`src/rtl/btn_conditioner.sv`:
```
// Multi-channel push-button conditioner: synchronizer, debounce counter, edge pulses.
// Optional per-channel press-toggle state is built only when BTN_TOGGLE_EN is defined.
module btn_conditioner #(
  parameter int FREQ        = 12000000,
  parameter int DEBOUNCE_MS = 10,
  parameter int WIDTH       = 2
) (
  input  logic             clk,
  input  logic             rst_n,
  input  logic [WIDTH-1:0] btn,
  output logic [WIDTH-1:0] level,
  output logic [WIDTH-1:0] press_pulse,
  output logic [WIDTH-1:0] release_pulse,
  output logic [WIDTH-1:0] toggle
);

  localparam int RAW_CYCLES = (FREQ / 1000) * DEBOUNCE_MS;
  localparam int DEB_CYCLES = (RAW_CYCLES < 1) ? 1 : RAW_CYCLES;
  localparam int CNT_W      = $clog2(DEB_CYCLES) + 1;
  localparam logic [CNT_W-1:0] CNT_MAX = CNT_W'(DEB_CYCLES - 1);

  for (genvar ch = 0; ch < WIDTH; ch++) begin : g_chan
    logic             sync_meta;
    logic             sync_stable;
    logic [CNT_W-1:0] count;
    logic             level_q;
    logic             press_q;
    logic             release_q;
    logic             expire;

    always_ff @(posedge clk or negedge rst_n) begin
      if (!rst_n) begin
        sync_meta   <= 1'b0;
        sync_stable <= 1'b0;
      end else begin
        sync_meta   <= btn[ch];
        sync_stable <= sync_meta;
      end
    end

    // Input has disagreed with the debounced level for the full window on this edge.
    assign expire = (sync_stable != level_q) && (count == CNT_MAX);

    always_ff @(posedge clk or negedge rst_n) begin
      if (!rst_n) begin
        count     <= '0;
        level_q   <= 1'b0;
        press_q   <= 1'b0;
        release_q <= 1'b0;
      end else begin
        press_q   <= expire & ~level_q;
        release_q <= expire &  level_q;
        if (sync_stable == level_q) begin
          count <= '0;
        end else if (expire) begin
          count   <= '0;
          level_q <= ~level_q;
        end else begin
          count <= count + CNT_W'(1);
        end
      end
    end

    assign level[ch]         = level_q;
    assign press_pulse[ch]   = press_q;
    assign release_pulse[ch] = release_q;

`ifdef BTN_TOGGLE_EN
    logic toggle_q;

    always_ff @(posedge clk or negedge rst_n) begin
      if (!rst_n) begin
        toggle_q <= 1'b0;
      end else if (expire && !level_q) begin
        toggle_q <= ~toggle_q;
      end
    end

    assign toggle[ch] = toggle_q;
`else
    assign toggle[ch] = 1'b0;
`endif
  end

endmodule

```
`config.mk`:
```
export PLATFORM = ihp-sg13g2
export DESIGN_NAME = btn_conditioner
export DESIGN_NICKNAME = d
export VERILOG_FILES = /design/src/rtl/btn_conditioner.sv
export SDC_FILE = /design/constraint.sdc
export NUM_CORES = 1
export LEC_CHECK = 0
export ABC_CLOCK_PERIOD_IN_PS = 1200
export BUFFER_PORTS_ARGS = -buffer_cell sg13g2_buf_1
export CELL_PAD_IN_SITES_DETAIL_PLACEMENT = 1
export CELL_PAD_IN_SITES_GLOBAL_PLACEMENT = 2
export CORE_AREA = 18 18 120 163
export CTS_BUF_LIST = sg13g2_buf_8 sg13g2_buf_16
export DETAILED_ROUTE_END_ITERATION = 7
export DIE_AREA = 0 0 138 181
export GPL_TIMING_DRIVEN = 0
export HOLD_SLACK_MARGIN = 0.08
export PLACE_DENSITY_LB_ADDON = 0.3
export SLEW_MARGIN = 20
export SYNTH_ARGS = -nofsm -noshare
export SYNTH_HDL_FRONTEND = slang
export SYNTH_SLANG_ARGS = --single-unit
```
`constraint.sdc`:
```
create_clock -name clk -period 1.2 [get_ports clk]
set_input_delay 0 -clock clk [delete_from_list [all_inputs] [get_ports clk]]
set_output_delay 0 -clock clk [all_outputs]
set_load 0.01 [all_outputs]
```
==> run_results.csv, run 1 <==
group,metric,value,unit
final_layout,area.sequential,0.002268,sq mm
min_path,hp-class,"input pin to async pin",
grt,antenna_found_initial,0,
clock_network,numCtsBuffers,9,
worst_setup_path,cp_max_fo,4,
grt,grt-ovfl-total,0,
synthesis,avgSynthCellArea,18.50,sq um
pwr,power,3120,uW
worst_setup_path,startpoint_type,"register",
sta,layout_setup_ws,70.86,ps
synthesis,synth_comb_area_leader,"simple AND/OR/NAND/NOR gates",
worst_setup_path,end_kind,"register",
place,gp_congestion,0.4530,
floorplan,ioPinCount,12,
pwr,vdd_ir_drop_max,0.004331,V
place,io_buffers,9,
synthesis,ys.flop_type,"dfrbpq_1",
synthesis,synthTopCellsByArea,"dfrbpq_1, xnor2_1, nor2_1",
worst_setup_path,critPathSlowestCell,"dfrbpq_1",
sta,period_share,0.9410,
sta,drv_fanout,0,
synthesis,ys_types,25,
clock_network,path_clk_slew,30,ps
sta,skew,3.303,ps
grt,grt.total_usage,0.03698,
worst_setup_path,crit_type,"register to register",
synthesis,synth_top_area_frac,0.5718,
worst_setup_path,critPathMaxStageDelay,220,ps
drt,remaining_drc_errors,0,
drt,first_pass_iters,4,
final_layout,area_growth,15.19,%
place,pre_cts_slack,-99.60,ps
clock_network,htree_levels,3,
grt,grt_pass1_vias,1636,
clock_network,cts_tree,"done",
synthesis,ys_seq_elements,46,
final_layout,layout-drive-gt1-share,0.1434,
pwr,leakage,0.6241,uW
drt,wl_per_cell,24.45,um
pwr,power_density,687.4,mW/mm^2
drt,antenna_left,0,
clock_network,cts-root-buf,"buf_8",
sta,max_freq,885.6,MHz
final_layout,fin_util,0.3106,
floorplan,rows,38,
sta,fin_setup_tns,0,ps
sta,maxSlewHeadroom,0.9025,
run_status,status,"completed",
synthesis,synth-xor-area-share,0.1326,
worst_setup_path,cp.depth,5,
grt,grt_first_pass_wirelength,10200,um
clock_network,clock_sinks,46,
floorplan,die_area,0.02498,sq mm
synthesis,yosys.area_share.simple,0.2417,
floorplan,dieHeight,181,um
final_layout,final_nets,262,
clock_network,cts_buffer_depth,2,
synthesis,netlist_area,0.003941,sq mm
floorplan,start_util,0.2696,
drt,viasPerCell,5.891,
worst_setup_path,crit_arrival,1180,ps
final_layout,multi_input_area,0.001595,sq mm
floorplan,core,0.01462,sq mm
grt,grt_max_degree,9,
drt,initialDrtViolationCount,68,
synthesis,yosys.area.top_type,"dfrbpq_1",
worst_setup_path,required,1250,ps
sta,hold_viol,0,
synthesis,synth-compound-area-share,0.009208,
sta,whs,186.4,ps
worst_setup_path,crit_buf_inv,1,
synthesis,syn_inst,213,
drt,routed_wl,6309,um
synthesis,yosys_warnings,1,
worst_setup_path,worst-r2r-setup-slack,70,ps
drt,vias,1520,
run,cap_violations,0,
final_layout,diodes,0,
synthesis,ys_seq_area_frac,0.5718,
worst_setup_path,reg2reg_depth,5,
sta,report.final.setup_viol,0,
sta,fin_crit,1129,ps
clock_network,clock_latency,170,ps
synthesis,synthMuxAreaShare,0.004604,
floorplan,nWellTaps,0,
worst_setup_path,cp_cell_sequence,"nand4_1 > buf_4 > or2_1 > nor4_2 > xor2_1",
place,dpl.hpwl,4507,um
final_layout,fillers,1042,
floorplan,chipWidth,138,um
sta,tightestPinTransition,244.6,ps
sta,finalMaxSlewViolations,0,
worst_setup_path,cp_top_family,"simple AND/OR/NAND/NOR gates",
final timing paths:
check	startpoint	endpoint
worst max register to register	g_chan[1].count[2]$_DFF_PN0_	g_chan[1].level_q$_DFFE_PN0P_
worst max-delay path	g_chan[1].count[2]$_DFF_PN0_	g_chan[1].level_q$_DFFE_PN0P_
worst min-delay path	rst_n	g_chan[1].release_q$_DFF_PN0_
worst min register to register	g_chan[1].sync_meta$_DFF_PN0_	g_chan[1].sync_stable$_DFF_PN0_
max in group asynchronous	rst_n	g_chan[1].count[10]$_DFF_PN0_
min in group clk	g_chan[1].sync_meta$_DFF_PN0_	g_chan[1].sync_stable$_DFF_PN0_
cells in the final DEF (no fill, tap or decap), drive strengths merged:
cell type    netlist  routed
xnor2             23      23
nand4             14      14
o21ai              3       3
nor2b              6       6
nor4              12      12
or2                1       1
buf               14      54
mux2               1       1
or4                1       1
and4               3       3
nand2             11      11
a21oi              1       1
nor3               6       6
inv                7       9
nand3              7       7
dlygate4sd3        0       2
nor2              39      39
and2               2       2
or3                2       2
tielo              1       2
dfrbpq            46      46
xor2              13      13
layout make-up:
cell class | instances | share of cell area
plain buffers | 14 | 0.02518
clock buffers | 9 | 0.04676
clock inverters | 2 | 0.002398
inverters | 7 | 0.008393
multi-input cells | 145 | 0.3513
flip-flops and latches | 46 | 0.4996
tie cells | 2 | 0.003197
repair buffers | 33 | 0.06315
cell families (layout without fill, tap and decap cells):
| logic type | count (synthesis) | count (layout) |
|---|---|---|
| and+or+nand+nor | 104 | 104 |
| DFF | 46 | 46 |
| xor gates and xnor gates | 36 | 36 |
| buffers and inverters | 21 | 65 |
| AOI/OAI and AO/OA | 4 | 4 |
| other | 1 | 2 |
| muxes | 1 | 1 |
per-stage QoR:
stage,instances,area (sq um)
floorplan,214,3948
global placement,223,4013
detailed placement,236,4108
CTS,253,4413
global route,258,4540
finish,258,4540
power by group:
group | switching (uW) | total [uW] | internal (uW)
Combinational | 44.0 | 68.1 | 24.2
Clock | 382 | 938 | 556
Sequential | 14.8 | 2110 | 2100
metal layers:
layer	track usage	part of all wire	up-vias	wire length, um
Metal5	0	0	-	0
Metal4	0	0.0038	0	24
Metal3	0.04965	0.37	9	2320
Metal2	0.1054	0.63	676	3964
Metal1	-	-	835	-
Yosys cell counts (all sizes together), types with 2 or more instances:
master	instances
nor3	6
nand3	7
and4	3
xnor2	23
nand2	11
dfrbpq	46
inv	7
nor2b	6
and2	2
nor4	12
o21ai	3
nand4	14
buf	14
nor2	39
or3	2
xor2	13
state kept, by name (all words and copies together) (netlist names):
signal and count:
g_chan.sync_meta 2, g_chan.release_q 2, g_chan.press_q 2, g_chan.sync_stable 2, g_chan.count 36, g_chan.level_q 2
repair_timing:
action,4_1_cts,5_1_grt
setup endpoints to repair,16,13
resized for setup,4,17
endpoints found under the hold margin,2,0
hold buffers,2,0
setup buffers,4,5
pin swaps,3,5
Power figures use the tool's default switching activity.
==> run 2: changes to the inputs <==
--- a/config.mk
+++ b/config.mk
@@ -16,6 +16,7 @@
 export GPL_TIMING_DRIVEN = 0
 export HOLD_SLACK_MARGIN = 0.08
 export PLACE_DENSITY_LB_ADDON = 0.3
+export SETUP_SLACK_MARGIN = 0.4
 export SLEW_MARGIN = 20
 export SYNTH_ARGS = -nofsm -noshare
 export SYNTH_HDL_FRONTEND = slang
==> run 2 against run 1 <==
The flow now finishes with violations (setup timing); via count increased by 11%; clock-buffer cell count unchanged; sequential power about the same; sequential cell count unchanged; non-clock buffer count increased by 43; global-route usage increased by 0.41 points; clock skew increased by 0.52 ps; maximum frequency decreased by 9.8%; critical path depth increased by 3; total power increased by 2.5%; register-to-register slack got worse by 120 ps; critical endpoint is now g_chan[1].count[14]$_DFF_PN0_; largest power group unchanged; highest routed layer unchanged.
==> run_results.csv, run 2 (same netlist as run 1, synthesis figures left out) <==
group,metric,value,unit
run_status,status,"finished with violations",
run_status,violations,"setup timing",
drt,vias,1687,
drt,first_pass_iters,2,
worst_setup_path,end_kind,"register",
worst_setup_path,timing.critical_path.mode_cell,"buf_1",
grt,grt_max_degree,9,
clock_network,cts_buffer_depth,2,
drt,routed_wl,7380,um
floorplan,rows,38,
worst_setup_path,critPathMaxStageDelay,190,ps
min_path,hp-class,"input pin to async pin",
drt,initialDrtViolationCount,83,
final_layout,diodes,0,
grt,grt_first_pass_wirelength,11490,um
floorplan,dieHeight,181,um
final_layout,fin_util,0.3648,
sta,hold_viol,0,
sta,report.final.setup_viol,7,
place,io_buffers,9,
clock_network,path_clk_slew,30,ps
pwr,power_density,599.9,mW/mm^2
final_layout,area.sequential,0.002295,sq mm
floorplan,nWellTaps,0,
final_layout,largest_register,"g_chan.count",
final_layout,layout_commonest_cell,"buf_1",
sta,period_share,1.043,
pwr,power,3199,uW
sta,skew,3.822,ps
floorplan,die_area,0.02498,sq mm
drt,remaining_drc_errors,0,
run,cap_violations,0,
grt,grt_pass1_vias,1799,
clock_network,htree_levels,3,
worst_setup_path,required,1260,ps
floorplan,ioPinCount,12,
worst_setup_path,cp_cell_sequence,"nand4_1 > buf_2 > buf_1 > buf_1 > or3_1 > o21ai_1 > buf_4 > nor2_1",
pwr,sw_frac_of_total,0.1504,
worst_setup_path,cp_max_fo,5,
final_layout,multi_input_area,0.001736,sq mm
worst_setup_path,crit_arrival,1310,ps
final_layout,most-common-layout-cells,"buf_1, xnor2_1, dfrbpq_2, dfrbpq_1, nor2_1",
drt,antenna_left,0,
pwr,p_comb_frac,0.034,
final_layout,layout-drive-gt1-share,0.3235,
grt,grt-ovfl-total,0,
floorplan,core,0.01462,sq mm
final_layout,largest_register_ffs,36,
clock_network,numCtsBuffers,9,
pwr,vdd_ir_drop_max,0.007033,V
floorplan,chipWidth,138,um
pwr,leakage,0.5822,uW
place,dpl.hpwl,4571,um
clock_network,clock_latency,170,ps
final_layout,fillers,1022,
place,gp_congestion,0.4571,
final_layout,area_growth,35.31,%
place,place_area,0.004175,sq mm
final_layout,final_area,0.005333,sq mm
sta,maxSlewHeadroom,0.8962,
final_layout,final_nets,305,
pwr,p_sw,481.2,uW
grt,antenna_found_initial,0,
sta,drv_fanout,0,
sta,tightestPinTransition,260.1,ps
pwr,seqPwrFrac,0.659,
worst_setup_path,critPathSlowestCell,"o21ai_1",
floorplan,start_util,0.2696,
sta,rsz0062_at_grt,"yes",
sta,layout_setup_ws,-51.56,ps
worst_setup_path,startpoint_type,"register",
clock_network,clock_sinks,46,
drt,wl_per_cell,24.12,um
sta,fin_crit,1252,ps
pwr,internal_power,2717,uW
sta,finalMaxSlewViolations,0,
grt,grt.total_usage,0.04106,
pwr,pwr-share-clk,0.306,
clock_network,cts-root-buf,"buf_8",
clock_network,cts_tree,"done",
sta,max_freq,799.0,MHz
worst_setup_path,crit_type,"register to register",
drt,viasPerCell,5.513,
## run 2: power groups by stage
| stage | Sequential, uW | Combinational (uW) | Clock [uW] |
|---|---|---|---|
| finish | 2110 | 110 | 980 |
| global route | 2110 | 123 | 1070 |
| CTS | 2110 | 98.5 | 1020 |
| detailed placement | 2130 | 64.1 | 0 |
| global placement | 2140 | 55.7 | 0 |
| floorplan | 2130 | 25.8 | 0 |
## run 2: path summary, 6_finish.rpt
check | to | slack (ps) | cells past startpoint | startpoint
worst max-delay path | g_chan[1].count[14]$_DFF_PN0_ | -50 | 8 | g_chan[1].count[0]$_DFF_PN0_
worst min-delay path | g_chan[1].sync_meta$_DFF_PN0_ | 170 | 2 | rst_n
worst max register to register | g_chan[1].count[14]$_DFF_PN0_ | -50 | 8 | g_chan[1].count[0]$_DFF_PN0_
worst min register to register | g_chan[0].sync_stable$_DFF_PN0_ | 190 | 0 | g_chan[0].sync_meta$_DFF_PN0_
max in group asynchronous | g_chan[0].press_q$_DFF_PN0_ | 560 | 4 | rst_n
min in group clk | g_chan[0].sync_stable$_DFF_PN0_ | 190 | 0 | g_chan[0].sync_meta$_DFF_PN0_
## run 2: worst max-delay path: cells and delay by family (launching register included)
kind	cells	cell delay, ps
buffers and inverters	4	430
DFF	1	180
and+or+nand+nor	3	340
AOI/OAI and AO/OA	1	190
## run 2: layout make-up
type	instances	share of cell area
multi-input combinational	145	0.3256
tie	2	0.002722
timing repair buffer	76	0.1633
clock buffer	9	0.03981
sequential	46	0.4304
buffer	14	0.02382
inverter	7	0.007145
clock inverter	7	0.007145
## run 2: per-stage QoR
stage                     TNS, ps  hold WS, ps  cells  setup WS, ps
after global placement     -11130        84.21    223        -250.3
final                      -283.2        171.3    306        -51.56
after detailed placement   -564.1        84.38    236        -139.4
after floorplan                 0        32.23    214         229.1
after CTS                       0        191.3    289         66.18
after global routing       -500.7        180.5    306        -84.55
## run 2: what timing repair did
| item | CTS | global route |
|---|---|---|
| hold buffers | 2 | 0 |
| pin swaps | 32 | 27 |
| setup buffers | 35 | 17 |
| gates resized for setup | 48 | 33 |
| endpoints found under the hold margin | 2 | 0 |
| endpoints found under the setup margin | 41 | 49 |
## run 2: metal layers
layer	vias up	wire length (um)	GRT usage
Metal2	754	4750	0.1171
Metal5	-	0	0
Metal4	0	2	0
Metal1	931	-	-
Metal3	2	2627	0.05509
==> run 3: changes to the inputs <==
--- a/config.mk
+++ b/config.mk
@@ -15,7 +15,7 @@
 export DIE_AREA = 0 0 138 181
 export GPL_TIMING_DRIVEN = 0
 export HOLD_SLACK_MARGIN = 0.08
-export PLACE_DENSITY_LB_ADDON = 0.3
+export PLACE_DENSITY_LB_ADDON = 0.15
 export SETUP_SLACK_MARGIN = 0.4
 export SLEW_MARGIN = 20
 export SYNTH_ARGS = -nofsm -noshare
==> run 3 against run 2 <==
The flow still finishes with violations (setup timing); combinational power is 11% higher; clock skew barely moved; cell area rose by 0.68%; sequential power about the same; largest power group unchanged; via count barely moved; clock power rose by 0.5%; hold slack gained 9.7 ps; critical path depth up 2; utilization grew 0.25 points; non-clock buffer count is 1 lower; worst setup slack got worse by 40 ps.
==> run_results.csv, run 3 (same netlist as run 1, synthesis figures left out) <==
group,metric,value,unit
worst_setup_path,r2r_start,"g_chan[1].count[0]$_DFF_PN0_",
sta,finalMaxSlewViolations,0,
pwr,vdd_ir_drop_max,0.002704,V
drt,initialDrtViolationCount,84,
place,dpl.hpwl,4790,um
worst_setup_path,required,1260,ps
drt,first_pass_iters,4,
sta,drv_fanout,0,
floorplan,nWellTaps,0,
sta,fin_crit,1292,ps
clock_network,clock_latency,180,ps
floorplan,ioPinCount,12,
worst_setup_path,crit_arrival,1350,ps
run,cap_violations,0,
worst_setup_path,end_kind,"register",
sta,skew,3.447,ps
final_layout,layout_commonest_cell,"buf_1",
place,gp_congestion,0.4450,
drt,viasPerCell,5.534,
worst_setup_path,crit_type,"register to register",
final_layout,area_growth,36.23,%
clock_network,htree_levels,3,
sta,hold_viol,0,
run_status,status,"finished with violations",
clock_network,clock_sinks,46,
worst_setup_path,startpoint_type,"register",
final_layout,largest_register_ffs,36,
clock_network,cts_buffer_depth,2,
worst_setup_path,worst-r2r-setup-slack,-90,ps
drt,routed_wl,7451,um
clock_network,cts-root-buf,"buf_8",
clock_network,cts_tree,"done",
final_layout,multi_input_area,0.001709,sq mm
sta,layout_setup_ws,-91.51,ps
grt,grt.total_usage,0.04322,
drt,vias,1688,
pwr,power_density,598.9,mW/mm^2
grt,grt-ovfl-total,0,
sta,whs,181.0,ps
drt,wl_per_cell,24.43,um
final_layout,final_nets,304,
worst_setup_path,cp_max_fo,5,
clock_network,numCtsBuffers,9,
grt,grt_pass1_vias,1826,
place,io_buffers,9,
grt,antenna_found_initial,0,
sta,period_share,1.076,
final_layout,fin_util,0.3673,
sta,max_freq,774.3,MHz
sta,rsz0062_at_grt,"yes",
sta,maxSlewHeadroom,0.8926,
final_layout,fillers,1023,
final_layout,diodes,0,
worst_setup_path,reg2reg_to,"g_chan[1].count[12]$_DFF_PN0_",
grt,grt_first_pass_wirelength,11830,um
min_path,hp-class,"input pin to async pin",
drt,remaining_drc_errors,0,
clock_network,path_clk_slew,30,ps
final_layout,area.sequential,0.002293,sq mm
run_status,violations,"setup timing",
pwr,leakage,0.5812,uW
place,pre_cts_slack,-154.0,ps
floorplan,core,0.01462,sq mm
worst_setup_path,reg2reg_depth,10,
floorplan,chipWidth,138,um
floorplan,die_area,0.02498,sq mm
final_layout,most-common-layout-cells,"buf_1, dfrbpq_1, xnor2_1",
final_layout,layout-drive-gt1-share,0.3148,
sta,report.final.setup_viol,11,
grt,grt_max_degree,9,
final_layout,largest_register,"g_chan.count",
drt,antenna_left,0,
sta,tightestPinTransition,269.3,ps
floorplan,dieHeight,181,um
floorplan,rows,38,
floorplan,start_util,0.2696,
==> run 3: routing by layer <==
layer | wire, um | track usage | vias to the layer above
Metal2 | 4649 | 0.1238 | 749
Metal4 | 89 | 0 | 0
Metal3 | 2711 | 0.05760 | 11
Metal1 | - | - | 928
Metal5 | 0 | 0 | -
==> run 3: metrics by stage <==
stage	area, sq um	total power (uW)	instances	TNS, ps
final	5369	3215	305	-873.3
after global routing	5369	3324	305	-1960
after detailed placement	4175	2199	236	-762.2
after CTS	5075	3228	295	-196.2
after floorplan	4015	2157	214	0
after global placement	4081	2193	223	-12040
==> run 3: critical path, cell delays in order, from the launching register on <==
cell and delay [ps]:
dfrbpq_2 180, nand4_1 170, buf_1 110, buf_1 70, buf_1 70, buf_1 70
buf_1 70, or3_1 140, o21ai_1 120, buf_2 140, nor2_1 40
==> run 3: where the power goes <==
group	switching (uW)	total, uW	internal (uW)
Sequential	7.43	2110	2100
Combinational	66.3	122	55.3
Clock	415	985	569
Total	489	3220	2730
==> run 3: how the worst max path moves through the flow <==
stage                     depth (start not counted)  slack, ps                             to                    startpoint
after floorplan                                   5        230  g_chan[0].count[17]$_DFF_PN0_  g_chan[0].count[4]$_DFF_PN0_
after global placement                            1       -270  g_chan[0].count[13]$_DFF_PN0_                         rst_n
after detailed placement                          6       -150  g_chan[1].level_q$_DFFE_PN0P_  g_chan[1].count[1]$_DFF_PN0_
after CTS                                        10        -30  g_chan[1].count[12]$_DFF_PN0_  g_chan[1].count[3]$_DFF_PN0_
after global routing                             10       -210  g_chan[1].count[16]$_DFF_PN0_  g_chan[1].count[2]$_DFF_PN0_
final                                            10        -90  g_chan[1].count[12]$_DFF_PN0_  g_chan[1].count[0]$_DFF_PN0_
==> run 3: final cells by class <==
cell class | count | area share
Sequential cell | 46 | 0.4272
Multi-Input combinational cell | 145 | 0.3184
Timing Repair Buffer | 75 | 0.1690
Clock buffer | 9 | 0.03954
Buffer | 14 | 0.02906
Clock inverter | 7 | 0.007097
Inverter | 7 | 0.007097
Tie cell | 2 | 0.002704
==> run 3: what timing repair did <==
| action | 4_1_cts | 5_1_grt |
|---|---|---|
| endpoints found under the setup margin | 49 | 42 |
| pin swaps | 25 | 22 |
| setup buffers | 41 | 10 |
| gates resized for setup | 53 | 28 |
| hold endpoints to repair | 2 | 0 |
| hold buffers | 2 | 0 |
